==> config.mk <==
export PLATFORM = ihp-sg13g2
export DESIGN_NAME = sn_cmd_decoder_flat
export DESIGN_NICKNAME = d
export VERILOG_FILES = /design/src/rtl/sn_pkg.sv /design/src/rtl/sn_cmd_decoder_if.sv /design/src/rtl/edge_sync.sv /design/src/rtl/sn_cmd_decoder.sv /design/src/flat_wrapper.sv
export SDC_FILE = /design/constraint.sdc
export NUM_CORES = 1
export LEC_CHECK = 0
export BUFFER_PORTS_ARGS = -buffer_cell sg13g2_buf_2
export CAP_MARGIN = 20
export CORE_ASPECT_RATIO = 0.75
export CORE_UTILIZATION = 30
export CTS_BUF_LIST = sg13g2_buf_8
export CTS_CLUSTER_SIZE = 6
export DETAILED_ROUTE_END_ITERATION = 10
export PLACE_DENSITY = 0.62
export SLEW_MARGIN = 20
export SYNTH_ARGS = -nofsm -noshare
export SYNTH_HDL_FRONTEND = slang
export SYNTH_SLANG_ARGS = --single-unit
==> constraint.sdc <==
create_clock -name clk -period 1.9 [get_ports clk]
set_input_delay 0 -clock clk [delete_from_list [all_inputs] [get_ports clk]]
set_output_delay 0 -clock clk [all_outputs]
set_load 0.1 [all_outputs]
==> src/rtl/sn_pkg.sv <==
// Shared constants and helpers for the SN76489-style command decoder.
package sn_pkg;

    // Register index = {channel[1:0], type}; type 1 selects attenuation.
    localparam logic [2:0] REG_TONE0 = 3'b000;
    localparam logic [2:0] REG_VOL0  = 3'b001;
    localparam logic [2:0] REG_TONE1 = 3'b010;
    localparam logic [2:0] REG_VOL1  = 3'b011;
    localparam logic [2:0] REG_TONE2 = 3'b100;
    localparam logic [2:0] REG_VOL2  = 3'b101;
    localparam logic [2:0] REG_NOISE = 3'b110;
    localparam logic [2:0] REG_VOL3  = 3'b111;

    localparam logic [3:0] VOL_SILENT = 4'hF;

    localparam int LATCH_BIT = 7;
    localparam int TYPE_BIT  = 4;
    localparam int TONE_W    = 10;

    // Merge a command byte into a tone divider: a latch byte replaces the
    // low nibble, a data byte replaces the upper six bits.
    function automatic logic [TONE_W-1:0] tone_update(
        input logic [TONE_W-1:0] cur,
        input logic [7:0]        cmd
    );
        logic [TONE_W-1:0] res;
        if (cmd[LATCH_BIT]) begin
            res = {cur[TONE_W-1:4], cmd[3:0]};
        end else begin
            res = {cmd[5:0], cur[3:0]};
        end
        return res;
    endfunction

endpackage

==> src/rtl/sn_cmd_decoder_if.sv <==
// Byte-stream input and decoded register-file outputs of the command decoder.
interface sn_cmd_decoder_if;
    import sn_pkg::*;

    logic [7:0]        data_in;
    logic              new_data_in;
    logic [TONE_W-1:0] tone0;
    logic [TONE_W-1:0] tone1;
    logic [TONE_W-1:0] tone2;
    logic [3:0]        vol0;
    logic [3:0]        vol1;
    logic [3:0]        vol2;
    logic [3:0]        vol3;
    logic [2:0]        noise_ctrl;
    logic              noise_reset;
    logic              reg_wr;
    logic [2:0]        reg_addr;

    // Decoder side.
    modport slave (
        input  data_in, new_data_in,
        output tone0, tone1, tone2, vol0, vol1, vol2, vol3,
               noise_ctrl, noise_reset, reg_wr, reg_addr
    );

    // Receiver / sound-core side.
    modport master (
        output data_in, new_data_in,
        input  tone0, tone1, tone2, vol0, vol1, vol2, vol3,
               noise_ctrl, noise_reset, reg_wr, reg_addr
    );

endinterface

==> src/rtl/edge_sync.sv <==
// Level synchroniser for an asynchronous input followed by a rising-edge
// detector. All flops reset to 1 so an input idling high never looks like
// a fresh edge when reset is released.
module edge_sync #(
    parameter int STAGES = 2
) (
    input  logic clk,
    input  logic rst_n,
    input  logic async_i,
    output logic rise_o
);

    logic [STAGES-1:0] sync_q;
    logic [STAGES-1:0] sync_d;
    logic              hist_q;
    logic              hist_d;

    // Shift the input through the synchroniser; history trails the last stage.
    always_comb begin
        sync_d = {sync_q[STAGES-2:0], async_i};
        hist_d = sync_q[STAGES-1];
    end

    // Synchroniser and history flops, preset to the idle-high level.
    always_ff @(posedge clk or negedge rst_n) begin
        if (!rst_n) begin
            sync_q <= {STAGES{1'b1}};
            hist_q <= 1'b1;
        end else begin
            sync_q <= sync_d;
            hist_q <= hist_d;
        end
    end

    assign rise_o = sync_q[STAGES-1] & ~hist_q;

endmodule

==> src/rtl/sn_cmd_decoder.sv <==
// Decodes SN76489 command bytes from the serial receiver into the tone,
// attenuation and noise registers of the sound core.
module sn_cmd_decoder
    import sn_pkg::*;
#(
    parameter int         SYNC_STAGES = 2,
    parameter logic [3:0] VOL_RESET   = VOL_SILENT
) (
    input  logic           clk,
    input  logic           rst_n,
    sn_cmd_decoder_if.slave bus
);

    logic [1:0]                   rst_sync_q;
    logic [1:0]                   rst_sync_d;
    logic                         rst_int_n;
    logic                         byte_stb;

    logic [2:0][TONE_W-1:0]       tone_q;
    logic [2:0][TONE_W-1:0]       tone_d;
    logic [3:0][3:0]              vol_q;
    logic [3:0][3:0]              vol_d;
    logic [2:0]                   noise_ctrl_q;
    logic [2:0]                   noise_ctrl_d;
    logic                         noise_reset_q;
    logic                         noise_reset_d;
    logic                         reg_wr_q;
    logic                         reg_wr_d;
    logic [2:0]                   reg_addr_q;
    logic [2:0]                   reg_addr_d;
    logic [2:0]                   latch_idx_q;
    logic [2:0]                   latch_idx_d;
    logic [2:0]                   idx_s;

    // Reset release is re-timed to clk; assertion stays asynchronous.
    always_comb begin
        rst_sync_d = {rst_sync_q[0], 1'b1};
    end

    // Reset synchroniser flops.
    always_ff @(posedge clk or negedge rst_n) begin
        if (!rst_n) begin
            rst_sync_q <= 2'b00;
        end else begin
            rst_sync_q <= rst_sync_d;
        end
    end

    assign rst_int_n = rst_sync_q[1];

    edge_sync #(
        .STAGES (SYNC_STAGES)
    ) u_new_data_sync (
        .clk     (clk),
        .rst_n   (rst_int_n),
        .async_i (bus.new_data_in),
        .rise_o  (byte_stb)
    );

    // Decode the byte on each strobe and update the register file.
    always_comb begin
        tone_d        = tone_q;
        vol_d         = vol_q;
        noise_ctrl_d  = noise_ctrl_q;
        noise_reset_d = 1'b0;
        reg_wr_d      = 1'b0;
        reg_addr_d    = reg_addr_q;
        latch_idx_d   = latch_idx_q;
        idx_s         = latch_idx_q;

        if (byte_stb) begin
            if (bus.data_in[LATCH_BIT]) begin
                idx_s       = {bus.data_in[6:5], bus.data_in[TYPE_BIT]};
                latch_idx_d = idx_s;
            end else begin
                idx_s = latch_idx_q;
            end

            reg_wr_d   = 1'b1;
            reg_addr_d = idx_s;

            case (idx_s)
                REG_TONE0, REG_TONE1, REG_TONE2: begin
                    tone_d[idx_s[2:1]] = tone_update(tone_q[idx_s[2:1]], bus.data_in);
                end
                REG_VOL0, REG_VOL1, REG_VOL2, REG_VOL3: begin
                    vol_d[idx_s[2:1]] = bus.data_in[3:0];
                end
                REG_NOISE: begin
                    noise_ctrl_d  = bus.data_in[2:0];
                    noise_reset_d = 1'b1;
                end
                default: begin
                    reg_wr_d = 1'b0;
                end
            endcase
        end else begin
            idx_s = latch_idx_q;
        end
    end

    // Register file, latched index and write strobes.
    always_ff @(posedge clk or negedge rst_int_n) begin
        if (!rst_int_n) begin
            tone_q        <= '0;
            vol_q         <= {4{VOL_RESET}};
            noise_ctrl_q  <= 3'b000;
            noise_reset_q <= 1'b0;
            reg_wr_q      <= 1'b0;
            reg_addr_q    <= 3'b000;
            latch_idx_q   <= 3'b000;
        end else begin
            tone_q        <= tone_d;
            vol_q         <= vol_d;
            noise_ctrl_q  <= noise_ctrl_d;
            noise_reset_q <= noise_reset_d;
            reg_wr_q      <= reg_wr_d;
            reg_addr_q    <= reg_addr_d;
            latch_idx_q   <= latch_idx_d;
        end
    end

    assign bus.tone0       = tone_q[0];
    assign bus.tone1       = tone_q[1];
    assign bus.tone2       = tone_q[2];
    assign bus.vol0        = vol_q[0];
    assign bus.vol1        = vol_q[1];
    assign bus.vol2        = vol_q[2];
    assign bus.vol3        = vol_q[3];
    assign bus.noise_ctrl  = noise_ctrl_q;
    assign bus.noise_reset = noise_reset_q;
    assign bus.reg_wr      = reg_wr_q;
    assign bus.reg_addr    = reg_addr_q;

endmodule

==> src/flat_wrapper.sv <==
// flat-port wrapper written by rule: the top's interface ports become plain ports
module sn_cmd_decoder_flat import sn_pkg::*;
#(
    parameter int         SYNC_STAGES = 2,
    parameter logic [3:0] VOL_RESET   = VOL_SILENT
)
  (clk, rst_n, bus_data_in, bus_new_data_in, bus_tone0, bus_tone1, bus_tone2, bus_vol0, bus_vol1, bus_vol2, bus_vol3, bus_noise_ctrl, bus_noise_reset, bus_reg_wr, bus_reg_addr);
  sn_cmd_decoder_if bus_i ();
  input  logic clk;
  input  logic rst_n;
  input wire logic [$bits(bus_i.data_in)-1:0] bus_data_in;
  input wire logic [$bits(bus_i.new_data_in)-1:0] bus_new_data_in;
  output wire logic [$bits(bus_i.tone0)-1:0] bus_tone0;
  output wire logic [$bits(bus_i.tone1)-1:0] bus_tone1;
  output wire logic [$bits(bus_i.tone2)-1:0] bus_tone2;
  output wire logic [$bits(bus_i.vol0)-1:0] bus_vol0;
  output wire logic [$bits(bus_i.vol1)-1:0] bus_vol1;
  output wire logic [$bits(bus_i.vol2)-1:0] bus_vol2;
  output wire logic [$bits(bus_i.vol3)-1:0] bus_vol3;
  output wire logic [$bits(bus_i.noise_ctrl)-1:0] bus_noise_ctrl;
  output wire logic [$bits(bus_i.noise_reset)-1:0] bus_noise_reset;
  output wire logic [$bits(bus_i.reg_wr)-1:0] bus_reg_wr;
  output wire logic [$bits(bus_i.reg_addr)-1:0] bus_reg_addr;
  assign bus_i.data_in = bus_data_in;
  assign bus_i.new_data_in = bus_new_data_in;
  assign bus_tone0 = bus_i.tone0;
  assign bus_tone1 = bus_i.tone1;
  assign bus_tone2 = bus_i.tone2;
  assign bus_vol0 = bus_i.vol0;
  assign bus_vol1 = bus_i.vol1;
  assign bus_vol2 = bus_i.vol2;
  assign bus_vol3 = bus_i.vol3;
  assign bus_noise_ctrl = bus_i.noise_ctrl;
  assign bus_noise_reset = bus_i.noise_reset;
  assign bus_reg_wr = bus_i.reg_wr;
  assign bus_reg_addr = bus_i.reg_addr;
  sn_cmd_decoder #(.SYNC_STAGES(SYNC_STAGES), .VOL_RESET(VOL_RESET)) u_core (.clk(clk), .rst_n(rst_n), .bus(bus_i));
endmodule
==> results.md, run 1 <==
* Post-CTS sizing at 0
* Max_slew headroom at between 70% and 80%
* Pins over their slew limit at 0
* IO buf count at 64
* Clk slew on worst S/H paths at roughly 0.03 ns
* Max-fanout violation count at 1
* I/O pin count at between 60 and 70
* Top cells by count, synth: dfrbpq_1, mux2_1, inv_1
* Area delta synth->final at 22.28%
* Final setup viols at 0
* Max cap viols at 0
* TritonCTS clock tree: built
* Antenna violations before repair at 0
* GRT overflow at 0
* Synth top area cells: dfrbpq_1, mux2_1, nor2b_1, o21ai_1, inv_1
* Storage element area at roughly 2900 um^2
* Post-synth top area share at roughly three fifths
* Synth Warn # at 1
* Min Tclk post-route at between 1 and 1.5 ns
* Count leader, synth: dfrbpq_1
* Final routed DRC violation total at 0
* Vias/cell at 5.828
* Hold Vio Cnt, Final at 0
* Clk Latency, worst-skew pair at about 0.22 ns
* Predominant post-synthesis flop cell: dfrbpq_1
* Worst setup SP type: register
* # hold bufs at CTS at 2
* Die Wd at 182.0 um
* Worst-margin pin slew at around 0.53 ns
* Total GRT Usage at approximately 5.3%
* Area after DPL at approximately 5500 um^2
* TritonRoute pass-1 iters at 4
* Final Cell Area at between 5000 and 6000 um^2
* Maximum vdd drop at roughly 6 mV
* Crit Path Max Fanout at 8
* Sink Count at slightly below 60
* Vias in the first global route at roughly 2200
* CP required at ~2 ns
* CTS root buffer: buf_8
* Post-Synthesis Net Count at roughly 240
* Hold Path Class: in2reg
* Post-synth top area cell: dfrbpq_1
* Fin crit share at 65.09%
* ANT nets after route at 0
* Clock Path Buffers at 2
* Critical path class: reg2reg
* Status: complete, but fails checks
* # diodes at 0
* Yosys reg bits at 59
* Postcts setup bufs at 0
* N_taps at 0
* RSZ-0062 raised after global routing: no
* Leak at about 630 nW
* Avg Cell Area, Syn at around 21 um^2
* Initial core utilization at 31.38%
* # rows at 28
* Multi-input gate area at 1735 um^2
* Global-route wire length before repair at roughly 15 mm
* Peak Freq at 0.8086 GHz
* WP data arrival at between 1 and 1.5 ns
* Die area at around 26000 um^2
* Final core utilization at 38.37%
* CTS Buf Count at 17
* H-tree Lvls at 4
* Failing checks: fanout limit
* Total core area at approximately 15000 um^2
* Total Nets Final at between 300 and 400
* Mapped Area at about 5000 um^2
* Via count of the routed design at 1900
* Sequential share of the synthesized area at just under 60%
* Synth unique cells at 28
* Routed WL per cell at around 30 um
* DRT iter0 DRCs at 172
* Layout cell share with drive strength beyond 1 at between 20% and 30%
* RePlAce Congestion at about 0.50
* Post-Synthesis Cells at roughly 230
* Pwr Density at ~920 nW/um^2
* DP HPWL at around 7.7 mm
* Worst setup EP type: register
* Setup TNS at 0 ns
* Largest net degree at the start of global routing at 17
* Fillers at slightly below 1000
* DIE HEIGHT at about 150 um
* Setup Skew at between 0.005 and 0.006 ns
* Final WL at around 9.8 mm
[state kept, by name, summed over array words and instances, names as in the netlist]
name                           count
u_core.bus.noise_ctrl              3
u_core.bus.noise_reset             1
u_core.bus.reg_wr                  1
u_core.bus.tone0                  10
u_core.bus.tone1                  10
u_core.bus.tone2                  10
u_core.bus.vol0                    4
u_core.bus.vol1                    4
u_core.bus.vol2                    4
u_core.bus.vol3                    4
u_core.latch_idx_q                 3
u_core.rst_sync_q                  2
u_core.u_new_data_sync.hist_q      1
u_core.u_new_data_sync.sync_q      2
[stage by stage]
stage | power [W] | hold slack (ns) | setup WS, ns | cells
after CTS | 0.005532 | 0.005036 | 0.6481 | 326
after global routing | 0.005693 | 0.01699 | 0.5410 | 326
after global placement | 0.004495 | 0.1090 | 0.6237 | 302
after floorplan | 0.004056 | 0.05084 | 0.5532 | 228
after detailed placement | 0.004503 | 0.1151 | 0.5543 | 302
final | 0.005485 | 0.01576 | 0.6633 | 326
[kinds of logic (layout without fill, tap and decap cells)]
| family | Yosys count | after routing | share of synthesized area, % |
|---|---|---|---|
| compound gates | 37 | 37 | 7.344 |
| flops | 59 | 59 | 59.44 |
| buf+inv | 34 | 132 | 4.739 |
| other cells | 1 | 1 | 0.1493 |
| simple gates | 47 | 47 | 9.665 |
| mux | 50 | 50 | 18.66 |
[critical path: stages, from the launching register on]
cell and delay [ns]:
dfrbpq_1 0.25, or3_1 0.18, o21ai_1 0.07, nand2_1 0.26, buf_1 0.21, mux2_1 0.16
[placed cells by master (no fill, tap or decap)]
master         instances
nand2_2                5
nand3b_1               1
tiehi                  1
nor2b_2                2
nand4_1                1
nand2_1                6
inv_1                 31
a21o_1                 1
nor2b_1               17
buf_1                 17
mux2_1                50
nor2_1                 1
a22oi_1               10
buf_2                 64
nor2_2                 1
or3_1                  1
a21oi_1               10
and2_1                 4
dfrbpq_1              59
dlygate4sd3_1          2
and2_2                 1
nor3_2                 1
nand3_1                1
and3_1                 1
inv_2                  1
buf_8                 17
nand2b_1               1
nand2b_2               3
o21ai_1               16
[power by group]
group          switching [W]  internal (W)
clock               0.000363      0.000656
sequential          0.000182       0.00221
combinational        0.00160      0.000477
total                0.00214       0.00334
[path summary, 6_finish.rpt]
kind | from | to | slack, ns | cells after the start
worst max-delay path | u_core.latch_idx_q[1] | u_core.bus.tone0[8] | 0.66 | 5
worst min-delay path | bus_data_in[4] | u_core.bus.tone1[8] | 0.02 | 2
worst max register to register | u_core.latch_idx_q[1] | u_core.bus.tone0[8] | 0.66 | 5
worst min register to register | u_core.rst_sync_q[0] | u_core.rst_sync_q[1] | 0.19 | 0
max in group asynchronous | u_core.rst_sync_q[1] | u_core.latch_idx_q[1] | 0.95 | 2
min in group asynchronous | rst_n | u_core.rst_sync_q[0] | 0.31 | 2
[area by class of cell]
class,instances,share of cell area [%]
flip-flops and latches,59,48.61
repair buffers,83,12.39
clock inverters,5,0.4577
inverters,27,2.502
multi-input cells,134,29.17
tie cells,1,0.1221
clock buffers,17,6.744
[metal layers]
metal	wire length, um	vias up	GRT usage (%)
Metal1	-	1015	-
Metal2	4689	864	11.56
Metal3	5016	21	9.639
Metal4	95	0	0
Metal5	0	-	0
Power figures use the tool's default switching activity.
==> run 2: changes to the inputs <==
==> constraint.sdc (replaced) <==
create_clock -name clk -period 1.3 [get_ports clk]
set_input_delay 0 -clock clk [delete_from_list [all_inputs] [get_ports clk]]
set_output_delay 0 -clock clk [all_outputs]
set_load 0.1 [all_outputs]
==> run 2 against run 1 <==
Global-route usage rose by 0.063 points. Sequential share of layout area fell by 0.63 points. Non-clock buffer count rose by 3. Highest routed layer unchanged. The run still ends with fanout limit unresolved. Clock power rose by 51%. First-iteration DRC count fell by 51%. Worst setup slack got worse by 0.45 ns.
==> results.md, run 2 (same netlist as run 1, synthesis figures left out) <==
* Critical path class: reg2reg
* CTS root buffer: buf_8
* Worst-margin pin slew at 0.2359 ns (-0.2950 ns)
* Final routed DRC violation total at 0 (unchanged)
* Sink Count at 59 (unchanged)
* RePlAce Congestion at 0.4982 (+0.26%)
* Power Internal at 0.004912 W (+47%)
* Final WL at 9.915 mm (+1.2%)
* Worst setup EP type: register
* R2r setup slk at 0.22 ns (-0.45 ns)
* Failing checks: fanout limit
* R2r endpoint: u_core.bus.tone1[0]
* Hold Path Class: in2reg
* Leak at 624.0 nW (-1.2%)
* CP required at 1.40 ns (-0.60 ns)
* # diodes at 0 (unchanged)
* Clk slew on worst S/H paths at 0.03 ns (about the same)
* Pins over their slew limit at 0 (unchanged)
* Postcts setup bufs at 0 (unchanged)
* Die Wd at 182.0 um (unchanged)
* Sw frac at 39.00% (-0.040 points)
* Sequential Power Share at 43.2% (-0.4 points)
* Vias/cell at 5.558 (-4.6%)
* Fin Hold WS at 0.01935 ns (+0.003585 ns)
* Max_slew headroom at 90.59% (+12 points)
* DRT iter0 DRCs at 85 (-51%)
* N_taps at 0 (unchanged)
* Global-route wire length before repair at 15.36 mm (+0.33%)
* Fin crit share at 83.25% (+18 points)
* TritonCTS clock tree: built
* Clock Path Buffers at 2 (unchanged)
* Commonest non-fill, non-tap cell in the layout: buf_2
* Post-CTS sizing at 0 (unchanged)
* Worst setup SP type: register
* # rows at 28 (unchanged)
* Total GRT Usage at 5.325% (+0.063 points)
* TritonRoute pass-1 iters at 4 (unchanged)
* Initial core utilization at 31.38% (unchanged)
* FF-to-FF path depth at 4 (-1)
* Max-fanout violation count at 1 (unchanged)
* Hold Vio Cnt, Final at 0 (unchanged)
* ANT nets after route at 0 (unchanged)
* Peak Freq at 0.9239 GHz (+14%)
* DIE HEIGHT at 145.3 um (unchanged)
* GRT overflow at 0 (unchanged)
* R2r startpoint: u_core.latch_idx_q[1]
* Total core area at 15500 um^2 (unchanged)
* # hold bufs at CTS at 2 (unchanged)
* Setup Skew at 0.006069 ns (+0.0008057 ns)
* Via count of the routed design at 1884 (-0.84%)
* DP HPWL at 7.826 mm (+2.3%)
* Vias in the first global route at 2154 (+0.19%)
* Hold-critical path depth at 2 (unchanged)
* Clk network pwr share at 19.2% (+0.6 points)
* Hold Path Origin: bus_data_in[4]
* Final setup viols at 0 (unchanged)
* WP data arrival at 1.19 ns (-0.15 ns)
* Maximum vdd drop at 14.21 mV (+130%)
* I/O pin count at 65 (unchanged)
* Clk Latency, worst-skew pair at 0.22 ns (about the same)
* Fillers at 984 (+1.1%)
* Layout cell share with drive strength beyond 1 at 28.91% (-0.23 points)
* Most frequent cells in the layout: buf_2, dfrbpq_1, mux2_1
* Die area at 26440 um^2 (unchanged)
* Power share of the combinational group at 37.6% (-0.2 points)
* Pwr Density at 1336 nW/um^2 (+45%)
* Area delta synth->final at 23.96%
* P_sw at 0.003141 W (+47%)
* H-tree Lvls at 4 (unchanged)
* Min Tclk post-route at 1.082 ns (-0.1544 ns)
* Antenna violations before repair at 0 (unchanged)
* Total Nets Final at 337 (+0.90%)
* Max cap viols at 0 (unchanged)
* Routed WL per cell at 29.25 um (-2.7%)
* Status: complete, but fails checks
* RSZ-0062 raised after global routing: no
* IO buf count at 64 (unchanged)
* Crit Path Max Fanout at 8 (unchanged)
* CTS Buf Count at 17 (unchanged)
* Largest net degree at the start of global routing at 17 (unchanged)
* Setup TNS at 0 ns (unchanged)
* Hold EP: u_core.bus.tone1[8]
## run 2: cell count changes in the layout (fill, tap and decap cells not counted), sizes merged
cell	change
inv	+10
buf	+3
## run 2: worst max-delay path, cell delays in order, from the launching register on
cell	delay, ns
dfrbpq_1	0.26
nor2b_1	0.16
a22oi_1	0.13
nand2b_2	0.23
mux2_1	0.18
## run 2: how the worst max path moves through the flow
stage	depth (start not counted)	slack [ns]	startpoint	endpoint
floorplan	4	0.06	u_core.latch_idx_q[0]	u_core.bus.vol1[0]
global placement	5	0.26	u_core.latch_idx_q[1]	u_core.bus.tone0[2]
detailed placement	6	0.23	bus_data_in[7]	u_core.bus.tone2[9]
CTS	4	0.23	u_core.latch_idx_q[1]	u_core.bus.tone1[0]
global route	4	0.14	u_core.latch_idx_q[1]	u_core.bus.tone1[0]
finish	4	0.22	u_core.latch_idx_q[1]	u_core.bus.tone1[0]
## run 2: layout make-up
class | count | area (um^2) | area share [%]
Clock inverter | 15 | 81.65 | 1.355
Clock buffer | 17 | 401.0 | 6.653
Multi-Input combinational cell | 134 | 1735 | 28.78
Tie cell | 1 | 7.258 | 0.1204
Timing Repair Buffer | 86 | 762.0 | 12.64
Inverter | 27 | 148.8 | 2.468
Sequential cell | 59 | 2892 | 47.98
## run 2: routing by layer
layer	share of wire [%]	GRT usage, %	wire (um)
Metal5	0	0	0
Metal3	51	9.691	5041
Metal2	49	11.79	4813
Metal4	0.61	0	60
## run 2: through the flow
step	setup slack, ns	cell area, um^2	cells	power [W]	utilization [%]
floorplan	0.05736	4864	228	0.005926	-
global placement	0.2606	5512	305	0.006555	35.57
detailed placement	0.2323	5512	305	0.006577	35.57
CTS	0.2271	6027	339	0.008134	38.90
global route	0.1393	6027	339	0.008375	38.90
finish	0.2177	6027	339	0.008054	38.90
## run 2: power groups by stage
| stage | Clock [W] | Sequential [W] | Combinational (W) |
|---|---|---|---|
| 2_1_floorplan | 0 | 0.00469 | 0.00123 |
| 3_3_place_gp | 0 | 0.00350 | 0.00305 |
| 3_5_place_dp | 0 | 0.00351 | 0.00307 |
| 4_1_cts | 0.00157 | 0.00350 | 0.00307 |
| 5_1_grt | 0.00166 | 0.00355 | 0.00316 |
| 6_report | 0.00154 | 0.00348 | 0.00303 |
==> run 3: changes to the inputs <==
--- a/config.mk
+++ b/config.mk
@@ -5,6 +5,7 @@
 export SDC_FILE = /design/constraint.sdc
 export NUM_CORES = 1
 export LEC_CHECK = 0
+export ABC_AREA = 1
 export BUFFER_PORTS_ARGS = -buffer_cell sg13g2_buf_2
 export CAP_MARGIN = 20
 export CORE_ASPECT_RATIO = 0.75
@@ -12,7 +13,7 @@
 export CTS_BUF_LIST = sg13g2_buf_8
 export CTS_CLUSTER_SIZE = 6
 export DETAILED_ROUTE_END_ITERATION = 10
-export PLACE_DENSITY = 0.62
+export PLACE_DENSITY = 0.61
 export SLEW_MARGIN = 20
 export SYNTH_ARGS = -nofsm -noshare
 export SYNTH_HDL_FRONTEND = slang
==> constraint.sdc (replaced) <==
create_clock -name clk -period 1 [get_ports clk]
set_input_delay 0 -clock clk [delete_from_list [all_inputs] [get_ports clk]]
set_output_delay 0 -clock clk [all_outputs]
set_load 0.1 [all_outputs]
==> run 3 against run 2 <==
The flow still finishes with violations (fanout limit). Sequential power grew 24%. Combinational power grew 16%. Via count is 33% higher. Register-to-register slack worse by 0.18 ns. Routed wire length grew 18%. Maximum frequency increased by 12%. Total power is 22% higher. Clock power grew 32%. Clock skew down 0.00093 ns. Largest power group unchanged.
==> results.md, run 3 <==
* CTS root buffer: buf_8
* Avg Cell Area, Syn at 15.47 um^2 (-27%)
* Predominant post-synthesis flop cell: dfrbpq_1
* DIE HEIGHT at 148.7 um (+2.3%)
* Vias/cell at 5.395 (-2.9%)
* Via count of the routed design at 2514 (+33%)
* Area after DPL at 5951 um^2 (+8.0%)
* Global-route wire length before repair at 17.42 mm (+13%)
* Area delta synth->final at 33.36%
* RePlAce Congestion at 0.4932 (-1.0%)
* Worst setup SP type: register
* Total GRT Usage at 5.727% (+0.40 points)
* CTS Buf Count at 17 (unchanged)
* Placed Cells incl. Taps at 421 (+38%)
* Final Cell Area at 6891 um^2 (+14%)
* Final setup viols at 0 (unchanged)
* GRT overflow at 0 (unchanged)
* R2r setup slk at 0.03 ns (-0.18 ns)
* Total core area at 16570 um^2 (+7.0%)
* Final WL at 11.72 mm (+18%)
* # diodes at 0 (unchanged)
* Fillers at 1041 (+5.8%)
* Pins over their slew limit at 0 (unchanged)
* Synth top area cells: dfrbpq_1, nand2_1, nand3_1, nor2b_1, o21ai_1
* Vias in the first global route at 2692 (+25%)
* Worst setup EP type: register
* Top cells by count, synth: nand2_1, dfrbpq_1, nand3_1, nor2b_1, inv_1
* Sink Count at 59 (unchanged)
* Commonest non-fill, non-tap cell in the layout: nand2_1
* Max_slew headroom at 90.28% (-0.31 points)
* Total power at 0.009841 W (+22%)
* WP data arrival at 1.06 ns (-0.13 ns)
* TritonCTS clock tree: built
* H-tree Lvls at 4 (unchanged)
* TritonRoute pass-1 iters at 4 (unchanged)
* Largest net degree at the start of global routing at 17 (unchanged)
* Count leader, synth: nand2_1
* Leak at 648.7 nW (+4.0%)
* Clock Path Buffers at 2 (unchanged)
* Synth unique cells at 20 (-29%)
* IO buf count at 64 (unchanged)
* Die Wd at 186.5 um (+2.5%)
* Clk Latency, worst-skew pair at 0.23 ns (about the same)
* Sequential share of the synthesized area at 55.93% (-3.5 points)
* N_taps at 0 (unchanged)
* Worst-margin pin slew at 0.2436 ns (+0.007757 ns)
* Pwr Density at 1428 nW/um^2 (+6.9%)
* Post-Synthesis Cells at 334 (+46%)
* Mapped Area at 5167 um^2 (+6.3%)
* Hold Path Class: in2reg
* I/O pin count at 65 (unchanged)
* Post-synth top area cell: dfrbpq_1
* Layout cell share with drive strength beyond 1 at 38.84% (+9.9 points)
* DRT iter0 DRCs at 146 (+72%)
* Clk slew on worst S/H paths at 0.03 ns (about the same)
* Peak Freq at 1.035 GHz (+12%)
* Max cap viols at 0 (unchanged)
* # rows at 29 (+3.6%)
* Routed WL per cell at 25.16 um (-14%)
* Final Non-Filler Cells at 466 (+37%)
* DP HPWL at 8.854 mm (+13%)
* Post-synth top area share at 55.93% (-3.5 points)
* Max-fanout violation count at 1 (unchanged)
* Failing checks: fanout limit
* Status: complete, but fails checks
* Fin crit share at 96.63% (+13 points)
* Final routed DRC violation total at 0 (unchanged)
* Final core utilization at 41.58% (+2.7 points)
* ANT nets after route at 0 (unchanged)
* Crit Path Max Fanout at 8 (unchanged)
* Die area at 27730 um^2 (+4.9%)
* Most frequent cells in the layout: nand2_1, buf_2, dfrbpq_1
* Critical path class: reg2reg
* Min Tclk post-route at 0.9663 ns (-0.1160 ns)
* Setup Skew at 0.005141 ns (-0.0009283 ns)
* Maximum vdd drop at 14.54 mV (+2.3%)
* Synth Warn # at 1 (unchanged)
* Yosys reg bits at 59 (unchanged)
* Initial core utilization at 31.18% (-0.20 points)
* Antenna violations before repair at 0 (unchanged)
* Total Nets Final at 464 (+38%)
* RSZ-0062 raised after global routing: yes
* Post-Synthesis Net Count at 345 (+44%)
* Hold Vio Cnt, Final at 0 (unchanged)
* CP required at 1.09 ns (-0.31 ns)
## run 3: changes by cell type in the layout (fill, tap and decap cells not counted), moves of 5 or more
| cell | previous run | this run |
|---|---|---|
| a21oi_1 | 10 | 3 |
| inv_2 | 1 | 6 |
| nand2_1 | 6 | 86 |
| nor2_1 | 1 | 15 |
| buf_8 | 17 | 31 |
| nor2b_1 | 17 | 11 |
| mux2_1 | 50 | 0 |
| nand3_1 | 1 | 30 |
| a22oi_1 | 10 | 0 |
| nor2_2 | 1 | 12 |
| nand2_2 | 5 | 30 |
| nor2b_2 | 2 | 20 |
## run 3: power breakdown
part / internal, W / switching (W)
registers: 0.00402 / 0.000286
clock network: 0.00128 / 0.000755
logic: 0.000858 / 0.00264
## run 3: critical path, stage by stage, from the launching register on
cell,delay (ns)
dfrbpq_2,0.20
inv_2,0.03
nand2_2,0.05
nand2_2,0.06
nand2_2,0.11
buf_8,0.11
nand2b_2,0.17
o21ai_1,0.12
## run 3: area by class of cell
cell class / count / area, um^2 / share of cell area, %
clock inverters: 15 / 81.65 / 1.185
flip-flops and latches: 59 / 2898 / 42.05
inverters: 33 / 206.8 / 3.002
multi-input cells: 232 / 2088 / 30.31
repair buffers: 109 / 1208 / 17.54
clock buffers: 17 / 401.0 / 5.819
tie cells: 1 / 7.258 / 0.1053
## run 3: layer usage
metal | GRT usage (%) | wire length [um]
Metal5 | 0 | 0
Metal4 | 0 | 124
Metal3 | 10.51 | 5943
Metal2 | 12.54 | 5656
## run 3: timing repair
action / 4_1_cts / 5_1_grt
gates cloned: 0 / 0
endpoints found under the hold margin: 19 / 0
pin swaps: 0 / 27
hold buffers: 6 / 0
gates resized for setup: 1 / 63
endpoints found under the setup margin: 2 / 48
setup buffers: 0 / 7
## run 3: cells by family after synthesis
logic type	count (synthesis)	share of synthesized area, %
AO/OA/AOI/OAI	23	4.038
buffers and inverters	42	6.496
flip-flops	59	55.93
other	1	0.1404
AND/OR/NAND/NOR	209	33.39
## run 3: path summary, 6_finish.rpt
check | start | end | cells past startpoint
max | u_core.latch_idx_q[2] | u_core.bus.vol0[1] | 7
min | bus_data_in[4] | u_core.bus.tone2[8] | 4
max reg2reg | u_core.latch_idx_q[2] | u_core.bus.vol0[1] | 7
min reg2reg | u_core.u_new_data_sync.sync_q[0] | u_core.u_new_data_sync.sync_q[1] | 0
max in group asynchronous | u_core.rst_sync_q[1] | u_core.bus.noise_ctrl[1] | 2
min in group asynchronous | rst_n | u_core.rst_sync_q[0] | 2
## run 3: stage by stage
step | worst slack, ns | hold WS [ns] | setup TNS (ns)
after global placement | 0.02342 | 0.1245 | 0
final | 0.03372 | 0.1021 | 0
after floorplan | -0.009165 | 0.05084 | -0.1177
after CTS | 0.008555 | 0.07628 | 0
after detailed placement | -0.004297 | 0.1275 | -0.004297
after global routing | -0.05042 | 0.1173 | -0.7424
